==> src/rtl/pkt_reader_pkg.sv <==
// Shared types for the packet reader: FSM state encoding and header length-field layout.
package pkt_reader_pkg;

   typedef enum logic [1:0] {
      ST_IDLE = 2'd0,
      ST_SEND = 2'd1,
      ST_POP  = 2'd2
   } state_t;

   // Length field sits in the low bits of the header byte.
   localparam int LEN_LSB = 0;
   localparam int LEN_MIN = 1;

endpackage

==> src/rtl/pkt_reader.sv <==
// Drains one FIFO entry per packet onto a registered valid/ready byte stream.
// Define PKT_READER_VARLEN_EN to take the packet length from the header byte.
//
// state   | meaning
// --------+--------------------------------------------------------------
// ST_IDLE | waiting for a non-empty FIFO; header byte loaded on exit
// ST_SEND | streaming bytes 0..N-1 of the head entry
// ST_POP  | one-cycle rinc pulse, then back to ST_IDLE
module pkt_reader
   import pkt_reader_pkg::*;
#(
   parameter int WIDTH     = 11,
   parameter int UWIDTH    = 8,
   parameter int PTR_IN_SZ = 4
) (
   input  logic                 clk,
   input  logic                 rst,
   input  logic                 rempty,
   input  logic [UWIDTH-1:0]    rdata,
   output logic [PTR_IN_SZ-1:0] raddr_in,
   output logic                 rinc,
   output logic [UWIDTH-1:0]    out_data,
   output logic                 out_valid,
   input  logic                 out_ready,
   output logic                 out_last,
   output logic                 len_err
);

   localparam logic [PTR_IN_SZ-1:0] N_FULL  = PTR_IN_SZ'(WIDTH);
   localparam logic [PTR_IN_SZ-1:0] N_ONE   = PTR_IN_SZ'(LEN_MIN);
   localparam logic [PTR_IN_SZ-1:0] IDX_ONE = PTR_IN_SZ'(1);

   state_t                state, state_nxt;
   logic [PTR_IN_SZ-1:0]  n_q, n_nxt, raddr_nxt, hdr_n;
   logic [UWIDTH-1:0]     data_nxt;
   logic                  valid_nxt, last_nxt;

`ifdef PKT_READER_VARLEN_EN
   logic [PTR_IN_SZ-1:0]  hdr_len;
   logic                  hdr_bad;

   assign hdr_len = rdata[LEN_LSB +: PTR_IN_SZ];
   assign hdr_bad = (hdr_len == '0) || (hdr_len > N_FULL);
   assign hdr_n   = hdr_bad ? N_ONE : hdr_len;

   always_ff @(posedge clk or negedge rst) begin
      if (!rst) begin
         len_err <= 1'b0;
      end else if (state == ST_IDLE && !rempty && hdr_bad) begin
         len_err <= 1'b1;
      end
   end
`else
   assign hdr_n   = N_FULL;
   assign len_err = 1'b0;
`endif

   assign rinc = (state == ST_POP);

   always_ff @(posedge clk or negedge rst) begin
      if (!rst) begin
         state     <= ST_IDLE;
         n_q       <= N_ONE;
         raddr_in  <= '0;
         out_data  <= '0;
         out_valid <= 1'b0;
         out_last  <= 1'b0;
      end else begin
         state     <= state_nxt;
         n_q       <= n_nxt;
         raddr_in  <= raddr_nxt;
         out_data  <= data_nxt;
         out_valid <= valid_nxt;
         out_last  <= last_nxt;
      end
   end

   always_comb begin
      state_nxt = state;
      n_nxt     = n_q;
      raddr_nxt = raddr_in;
      data_nxt  = out_data;
      valid_nxt = out_valid;
      last_nxt  = out_last;
      case (state)
         ST_IDLE: begin
            raddr_nxt = '0;
            if (!rempty) begin
               data_nxt  = rdata;
               valid_nxt = 1'b1;
               n_nxt     = hdr_n;
               last_nxt  = (hdr_n == N_ONE);
               raddr_nxt = IDX_ONE;
               state_nxt = ST_SEND;
            end
         end
         ST_SEND: begin
            if (out_ready) begin
               if (out_last) begin
                  valid_nxt = 1'b0;
                  last_nxt  = 1'b0;
                  raddr_nxt = '0;
                  state_nxt = ST_POP;
               end else begin
                  data_nxt = rdata;
                  last_nxt = (raddr_in == n_q - IDX_ONE);
                  // Park on the final index so raddr_in never walks past the entry.
                  if (raddr_in != n_q - IDX_ONE) begin
                     raddr_nxt = raddr_in + IDX_ONE;
                  end
               end
            end
         end
         ST_POP: begin
            state_nxt = ST_IDLE;
         end
         default: begin
            state_nxt = ST_IDLE;
         end
      endcase
   end

endmodule

==> config.mk <==
export PLATFORM = asap7
export DESIGN_NAME = pkt_reader
export DESIGN_NICKNAME = d
export VERILOG_FILES = /design/src/rtl/pkt_reader_pkg.sv /design/src/rtl/pkt_reader.sv
export SDC_FILE = /design/constraint.sdc
export NUM_CORES = 1
export LEC_CHECK = 0
export BUFFER_PORTS_ARGS = -buffer_cell BUFx2_ASAP7_75t_R
export CORE_MARGIN = 1.5
export CORE_UTILIZATION = 55
export CORNER = TC
export DETAILED_ROUTE_END_ITERATION = 8
export PLACE_DENSITY = 0.84
export SLEW_MARGIN = 20
export SYNTH_ARGS = -nofsm -noshare
export SYNTH_HDL_FRONTEND = slang
export SYNTH_SLANG_ARGS = --single-unit
==> constraint.sdc <==
# times in ps, capacitances in fF
create_clock -name clk -period 320 [get_ports clk]
set_input_delay 16 -clock clk [delete_from_list [all_inputs] [get_ports clk]]
set_output_delay 16 -clock clk [all_outputs]
set_load 2 [all_outputs]
==> impl_metrics.yaml, run 1 <==
power:
  combPwrFrac_pct: 50.2
  p_sw_share_pct: 36.7
  p_clk_share_pct: 13.7
  p_leak_nw: 11.7
  seqPwrFrac_pct: 36.2
  powerDensity_nw_per_um2: 18400
  power.switching_mw: 0.115
  vdd_drop_max_uv: 7910
  finalPower_mw: 0.313
  p_int_mw: 0.198
setup_path:
  endpoint_kind: "flop"
  critPathKind: "flop to flop"
  cpMaxStageDelayCell: "DFFASRHQNx1"
  crit_chain: "AND3x1 -> NOR2x1 -> OA21x2"
  path_depth: 3
  crit_buf_inv: 0
  start_kind: "flop"
  worstPathMaxFanout: 11
  cp_top_family: "simple AND/OR/NAND/NOR gates"
  arrival_ps: 288
  cp.required_ps: 362
  critical_path.max_stage_delay_ps: 87
  worstRegToRegCells: 3
sta:
  setup_tns_ps: 0
  setup_viol: 0
  rsz0062_at_grt: "false"
  worst_slew_pin_slew_ps: 79.7
  hold_viol: 0
  max_slew_margin_pct: 75.1
  slew_viol_final: 0
  finalCritPeriodShare_pct: 76.9
  min_period_ps: 246
  clock_skew_ps: 4.27
  fmaxAchievable_mhz: 4070
global_route:
  grt_max_degree: 18
  grt_overflow: 0
  grt_pass1_vias: 1012
  grt_pass1_wl_um: 418
  globalRouteTotalUtil_pct: 5.50
cts:
  clockBufferDepth: 2
  cts_tree: "built"
  clkTransAtPathRegs_ps: 31
  root_buffer: "BUFx2"
  cts_buffers: 3
  postCtsSetupBuffers: 0
  h-tree-depth: 1
  cts_sinks: 17
  clkLatencyLatePin_ps: 45
routing:
  drtIter0Drc: 40
  routed_via_density: 5.59
  drt_first_pass_iters: 3
  highest_layer: "M5"
  wl_per_cell_um: 1.45
  wl_m4_um: 28
  ant_nets: 0
  drc_errors: 0
  routed_wl_um: 259
  route.vias.total: 1000
  m2_length_um: 80
  dr_wl_m3_um: 127
die:
  dieArea_sq_um: 60.7
  io_pins: 28
  core_area_sq_um: 21.8
  die_y_um: 7.79
  start_util_pct: 57.9
  die_w_um: 7.79
  fp-row-count: 17
logic_synthesis:
  syn_area_sq_um: 12.6
  yosys_warnings: 1
  syn_inst: 92
  yosysSeqAreaShare_pct: 51.0
  synth_seq_cells: 17
  ys_types: 21
  synth.avg_cell_area_sq_um: 0.137
job:
  maxCapViolations: 0
layout:
  stdcell_count: 179
  final_layout_size_suffix_gt1_share_pct: 42.8
  post-route-util_pct: 77.9
  final_common_cell: "BUFx2"
  fin_area_sq_um: 17.0
  n_antenna_cell: 0
  num-nets-final: 158
  syn2layout_area_growth_pct: 34.5
  final_cell_mix: "BUFx2 (40), INVx1 (18), DFFASRHQNx1 (17), TIEHIx1 (17), OA21x2 (10)"
hold_path:
  hp-class: "input pin to async pin"
place:
  gp_congestion: 0.480
  dpl.hpwl_um: 189
  placed_cell_area_sq_um: 15.8
  dp.cells: 164
  io_buffers: 26
status:
  status: "finished, final reports clean"
area by class of cell:
| class | count | area, sq um |
|---|---|---|
| Timing Repair Buffer | 37 | 2.70 |
| Sequential cell | 17 | 6.44 |
| Clock buffer | 4 | 0.423 |
| Tie cell | 18 | 0.787 |
| Inverter | 19 | 0.846 |
| Tap cell | 34 | 0.991 |
| Fill cell | 101 | 4.83 |
| Multi-Input combinational cell | 50 | 4.80 |
stage by stage:
stage	setup slack (ps)	hold WS (ps)
after global routing	68.3	3.15
after floorplan	109	-5.16
final	74.0	1.56
after CTS	80.7	4.57
after detailed placement	83.4	28.0
after global placement	85.9	27.3
kinds of logic after synthesis:
family                 count (synthesis)  synth area share, %
other                                  2                0.693
flip-flops                            17                 51.0
AO/OA/AOI/OAI                         22                 17.9
AND/OR/NAND/NOR                       28                 20.1
buffers and inverters                 23                 10.3
Yosys cell counts (all sizes together):
master	count	share of area, %
AND2	5	3.5
AND3	5	3.5
AND4	3	2.8
AO21	7	5.0
AO221	1	1.2
AO32	2	1.8
BUF	4	3.6
DFFASRHQN	17	51
INV	19	6.7
NAND2	2	1.4
NOR2	3	2.1
OA21	10	8.1
OAI21	2	1.8
OR2	1	0.69
OR3	9	6.2
TIEHI	1	0.35
TIELO	1	0.35
final timing paths:
kind	start	endpoint	slack, ps
min in group clk	rdata[0]	out_data[0]	5
worst max register to register	state[1]	out_data[7]	74
max in group asynchronous	rst	raddr_in[1]	293
worst min register to register	out_valid	out_valid	57
worst max-delay path	state[1]	out_data[7]	74
worst min-delay path	rst	out_data[7]	2
power by group through the flow:
stage | sequential [mW] | clock, mW | combinational (mW)
after floorplan | 0.113 | 0 | 0.122
after detailed placement | 0.116 | 0 | 0.154
after global placement | 0.115 | 0 | 0.153
final | 0.113 | 0.0428 | 0.157
after CTS | 0.113 | 0.0430 | 0.157
after global routing | 0.115 | 0.0448 | 0.165
registers in the layout, indices dropped and copies added (netlist names):
register	cells
out_last	1
raddr_in	4
out_valid	1
n_q	1
out_data	8
state	2
per-layer routing:
layer,vias to the layer above,global-route usage [%]
M5,0,3.25
M4,24,2.08
M3,70,11.4
M7,-,0
M2,520,10.2
M6,0,0
M1,386,-
tightest hold or removal path, stage by stage:
cell and delay, ps:
BUFx2 13, BUFx2 15, BUFx2 40
what timing repair did:
item	in CTS	in global routing
resized for setup	0	0
endpoints found under the hold margin	26	0
setup endpoints to repair	0	0
hold buffers	11	0
(Power assumes the default switching activity.)
==> inputs of run 2 (changes only) <==
--- a/config.mk
+++ b/config.mk
@@ -7,10 +7,10 @@
 export LEC_CHECK = 0
 export BUFFER_PORTS_ARGS = -buffer_cell BUFx2_ASAP7_75t_R
 export CORE_MARGIN = 1.5
-export CORE_UTILIZATION = 55
+export CORE_UTILIZATION = 51
 export CORNER = TC
 export DETAILED_ROUTE_END_ITERATION = 8
-export PLACE_DENSITY = 0.84
+export PLACE_DENSITY = 0.79
 export SLEW_MARGIN = 20
 export SYNTH_ARGS = -nofsm -noshare
 export SYNTH_HDL_FRONTEND = slang
==> constraint.sdc (replaced) <==
# times in ps, capacitances in fF
create_clock -name clk -period 240 [get_ports clk]
set_input_delay 12 -clock clk [delete_from_list [all_inputs] [get_ports clk]]
set_output_delay 12 -clock clk [all_outputs]
set_load 2 [all_outputs]
==> impl_metrics.yaml, run 2 (same netlist as run 1, synthesis figures left out) <==
cts:
  h-tree-depth: 1
  cts_sinks: 17
  clkTransAtPathRegs_ps: 29
  clockBufferDepth: 2
  postCtsSetupBuffers: 0
  cts_buffers: 3
  post_cts_resize_count: 0
  root_buffer: "BUFx2"
  cts_tree: "built"
  ctsHoldBuffers: 11
  clkLatencyLatePin_ps: 44
layout:
  syn2layout_area_growth_pct: 35.6
  num-fill-cells: 128
  post-route-util_pct: 75.9
  num-nets-final: 161
  stdcell_count: 182
  n_antenna_cell: 0
  largest_register_ffs: 8
  final_common_cell: "BUFx2"
  final_cell_mix: "BUFx2 (41), INVx1 (18), DFFASRHQNx1 (17), TIEHIx1 (17), OA21x2 (10)"
  top_regs: "out_data: 8 flops, raddr_in: 4 flops, state: 2 flops"
  final_layout_size_suffix_gt1_share_pct: 43.9
  fin_area_sq_um: 17.1
  top_register: "out_data"
hold_path:
  hp-class: "input pin to async pin"
setup_path:
  r2r_end: "out_data[2]"
  worstRegToRegCells: 4
  cpMaxStageDelayCell: "DFFASRHQNx1"
  crit_chain: "INVx2 -> AND4x2 -> NOR2x1 -> OA21x2"
  r2r-start: "state[0]"
  critPathKind: "flop to flop"
  start_kind: "flop"
  r2r_slack_ps: 16
  worstPathMaxFanout: 12
  crit_end: "out_data[2]"
  crit_path_start: "state[0]"
  arrival_ps: 264
  endpoint_kind: "flop"
  critical_path.max_stage_delay_ps: 75
  cp.required_ps: 281
routing:
  wl_per_cell_um: 1.48
  ant_nets: 0
  drtIter0Drc: 10
  routed_via_density: 5.66
  route.vias.total: 1031
  drt_first_pass_iters: 2
  routed_wl_um: 269
  drc_errors: 0
sta:
  rsz0062_at_grt: "false"
  min_period_ps: 224
  fmaxAchievable_mhz: 4470
  setup_viol: 0
  finalCritPeriodShare_pct: 93.2
  finalWorstSetupSlack_ps: 16.2
  max_slew_margin_pct: 76.8
  worst_slew_pin_slew_ps: 74.2
  clock_skew_ps: 3.51
  hold_ws_ps: 0.925
  slew_viol_final: 0
  hold_viol: 0
  setup_tns_ps: 0
job:
  maxCapViolations: 0
place:
  gp_congestion: 0.502
  dp.cells: 167
  dpl.hpwl_um: 206
  place_ws_ps: 22.7
  placed_cell_area_sq_um: 16.0
  io_buffers: 26
die:
  start_util_pct: 56.0
  dieArea_sq_um: 63.6
  die_w_um: 7.98
  core_area_sq_um: 22.6
  io_pins: 28
  fp-row-count: 17
  die_y_um: 7.98
global_route:
  globalRouteTotalUtil_pct: 5.44
  grt_pass1_vias: 972
  grt_max_degree: 18
  grt_overflow: 0
  grt_pass1_wl_um: 428
power:
  vdd_drop_max_uv: 8150
  p_leak_nw: 12.0
  powerDensity_nw_per_um2: 23900
  finalPower_mw: 0.410
status:
  status: "finished, final reports clean"
==> run 2: changes by cell type in the layout (fill, tap and decap cells not counted) <==
cell and change:
BUFx3 +3, BUFx10 -1, BUFx2 +1
==> run 2: layer usage <==
layer / routed length (um) / vias to the layer above / track usage (%)
M6: 0 / 0 / 0
M5: 13 / 0 / 2.06
M2: 92 / 543 / 10.8
M1: - / 392 / -
M3: 133 / 75 / 11.4
M7: 0 / - / 0
M4: 29 / 21 / 2.17
==> run 2: worst min-delay path by stage <==
stage | from | endpoint | depth (start not counted)
global placement | rst | out_data[2] | 1
detailed placement | rst | out_data[2] | 1
finish | rst | out_data[7] | 3
CTS | rst | out_data[2] | 3
global route | rdata[7] | out_data[7] | 3
floorplan | rst | n_q[1] | 0
==> run 2: final cells by class <==
class / count / area (sq um) / share of cell area, %
clock buffer: 4 / 0.292 / 1.70
inverter: 19 / 0.846 / 4.94
multi-input combinational: 50 / 4.80 / 28.0
sequential: 17 / 6.44 / 37.6
tap: 34 / 0.991 / 5.79
tie: 18 / 0.787 / 4.60
timing repair buffer: 40 / 2.96 / 17.3
==> run 2: worst max-delay path: cells and delay by family (launching register included) <==
kind / cells / cell delay (ps)
AND/OR/NAND/NOR: 2 / 91
buffers and inverters: 1 / 14
AO/OA/AOI/OAI: 1 / 35
flip-flops: 1 / 75
==> run 2: where the power goes <==
group	switching [mW]	internal (mW)
Clock	0.0253	0.0170
Sequential	0.0236	0.127
Combinational	0.105	0.112
==> inputs of run 3 (changes only) <==
--- a/config.mk
+++ b/config.mk
@@ -5,12 +5,12 @@
 export SDC_FILE = /design/constraint.sdc
 export NUM_CORES = 1
 export LEC_CHECK = 0
-export BUFFER_PORTS_ARGS = -buffer_cell BUFx2_ASAP7_75t_R
-export CORE_MARGIN = 1.5
-export CORE_UTILIZATION = 51
+export CORE_MARGIN = 1
+export CORE_UTILIZATION = 60
 export CORNER = TC
 export DETAILED_ROUTE_END_ITERATION = 8
-export PLACE_DENSITY = 0.79
+export DONT_BUFFER_PORTS = 1
+export PLACE_DENSITY = 0.78
 export SLEW_MARGIN = 20
 export SYNTH_ARGS = -nofsm -noshare
 export SYNTH_HDL_FRONTEND = slang
==> impl_metrics.yaml, run 3 (same netlist as run 1, synthesis figures left out) <==
global_route:
  use_m3_pct: 15.7
  grt_max_degree: 18
  grt_pass1_wl_um: 412
  grt_overflow: 0
  use_m4_pct: 4.06
  globalRouteTotalUtil_pct: 7.78
  grt_busiest_layer: "M3"
  grt_pass1_vias: 912
  use_m2_pct: 15.4
job:
  maxCapViolations: 0
setup_path:
  arrival_ps: 265
  cp.required_ps: 280
  start_kind: "flop"
  worstPathMaxFanout: 12
  endpoint_kind: "flop"
  critPathKind: "flop to flop"
cts:
  postCtsSetupBuffers: 0
  cts_buffers: 3
  clockBufferDepth: 2
  root_buffer: "BUFx2"
  clkTransAtPathRegs_ps: 29
  h-tree-depth: 1
  ctsHoldBuffers: 22
  clkLatencyLatePin_ps: 44
  cts_sinks: 17
  post_cts_resize_count: 0
  cts_tree: "built"
sta:
  fmaxAchievable_mhz: 4450
  max_slew_margin_pct: 77.7
  setup_viol: 0
  rsz0062_at_grt: "false"
  worst_slew_pin_slew_ps: 71.4
  clock_skew_ps: 3.35
  setup_tns_ps: 0
  slew_viol_final: 0
  hold_viol: 0
  finalCritPeriodShare_pct: 93.7
  min_period_ps: 225
power:
  p_int_mw: 0.232
  vdd_drop_max_uv: 7480
  combPwrFrac_pct: 49.1
  p_clk_share_pct: 11.1
  power.switching_mw: 0.147
  p_leak_nw: 10.7
  powerDensity_nw_per_um2: 23800
  seqPwrFrac_pct: 39.8
  finalPower_mw: 0.379
  p_sw_share_pct: 38.8
layout:
  num-fill-cells: 97
  post-route-util_pct: 81.5
  final_layout_size_suffix_gt1_share_pct: 37.6
  largest_register_ffs: 8
  area.sequential_sq_um: 6.44
  final_common_cell: "BUFx2"
  final_cell_mix: "BUFx2 (26), INVx1 (18), DFFASRHQNx1 (17), TIEHIx1 (17), OA21x2 (10)"
  num-nets-final: 146
  top_regs: "out_data: 8 flops, raddr_in: 4 flops, state: 2 flops"
  syn2layout_area_growth_pct: 26.4
  multi_input_area_sq_um: 4.80
  n_antenna_cell: 0
  top_register: "out_data"
routing:
  drt_first_pass_iters: 2
  wl_per_cell_um: 1.53
  ant_nets: 0
  drc_errors: 0
  drtIter0Drc: 27
  routed_via_density: 5.85
  route.vias.total: 965
  routed_wl_um: 253
die:
  start_util_pct: 64.4
  die_y_um: 6.59
  io_pins: 28
  dieArea_sq_um: 43.4
  die_w_um: 6.59
  fp-row-count: 16
  core_area_sq_um: 19.6
status:
  status: "finished, final reports clean"
hold_path:
  hp-class: "input pin to async pin"
place:
  io_buffers: 0
  dpl.hpwl_um: 178
  gp_congestion: 0.489
-- run 3: cell count changes in the layout (fill, tap and decap cells not counted), sizes merged --
cell  before  now
BUF       44   29
-- run 3: final timing paths --
kind | from | end | slack [ps] | cells past startpoint
setup / recovery | state[0] | out_data[2] | 15 | 4
hold / removal | rst | out_last | 1 | 3
setup reg to reg | state[0] | out_data[2] | 15 | 4
hold reg to reg | out_valid | out_valid | 56 | 1
max in group asynchronous | rst | out_data[0] | 215 | 3
min in group clk | rdata[0] | out_data[0] | 4 | 3
-- run 3: area by class of cell --
cell class                 count  share of cell area (%)
tie                           18                    4.93
inverter                      19                    5.30
sequential                    17                    40.4
timing repair buffer          25                    11.7
tap                           32                    5.84
multi-input combinational     50                    30.0
clock buffer                   4                    1.83
-- run 3: metal layers --
metal  share of wire (%)  wire (um)
M7                     0          0
M6                     0          0
M5                   5.1         13
M4                    15         38
M3                    49        123
M2                    31         78
-- run 3: through the flow --
| step | instances | area [sq um] | setup slack [ps] | hold WS (ps) |
|---|---|---|---|---|
| 4_1_cts | 165 | 16.0 | 18.1 | 2.42 |
| 3_3_place_gp | 139 | 14.1 | 26.2 | -8.91 |
| 6_report | 165 | 16.0 | 15.2 | 1.43 |
| 2_1_floorplan | 108 | 13.3 | 29.4 | -9.16 |
| 5_1_grt | 165 | 16.0 | 9.94 | 0.989 |
| 3_5_place_dp | 139 | 14.1 | 21.9 | -8.95 |
-- run 3: power groups by stage --
| stage | Sequential [mW] | Combinational, mW | Clock, mW |
|---|---|---|---|
| after floorplan | 0.150 | 0.163 | 0 |
| after global placement | 0.153 | 0.175 | 0 |
| after detailed placement | 0.154 | 0.177 | 0 |
| after CTS | 0.151 | 0.185 | 0.0423 |
| after global routing | 0.153 | 0.195 | 0.0454 |
| final | 0.151 | 0.186 | 0.0421 |
-- run 3: worst max-delay path: stages (launching register included) --
cell and delay (ps):
DFFASRHQNx1 75, INVx2 15, AND4x2 53, NOR2x1 40, OA21x2 36
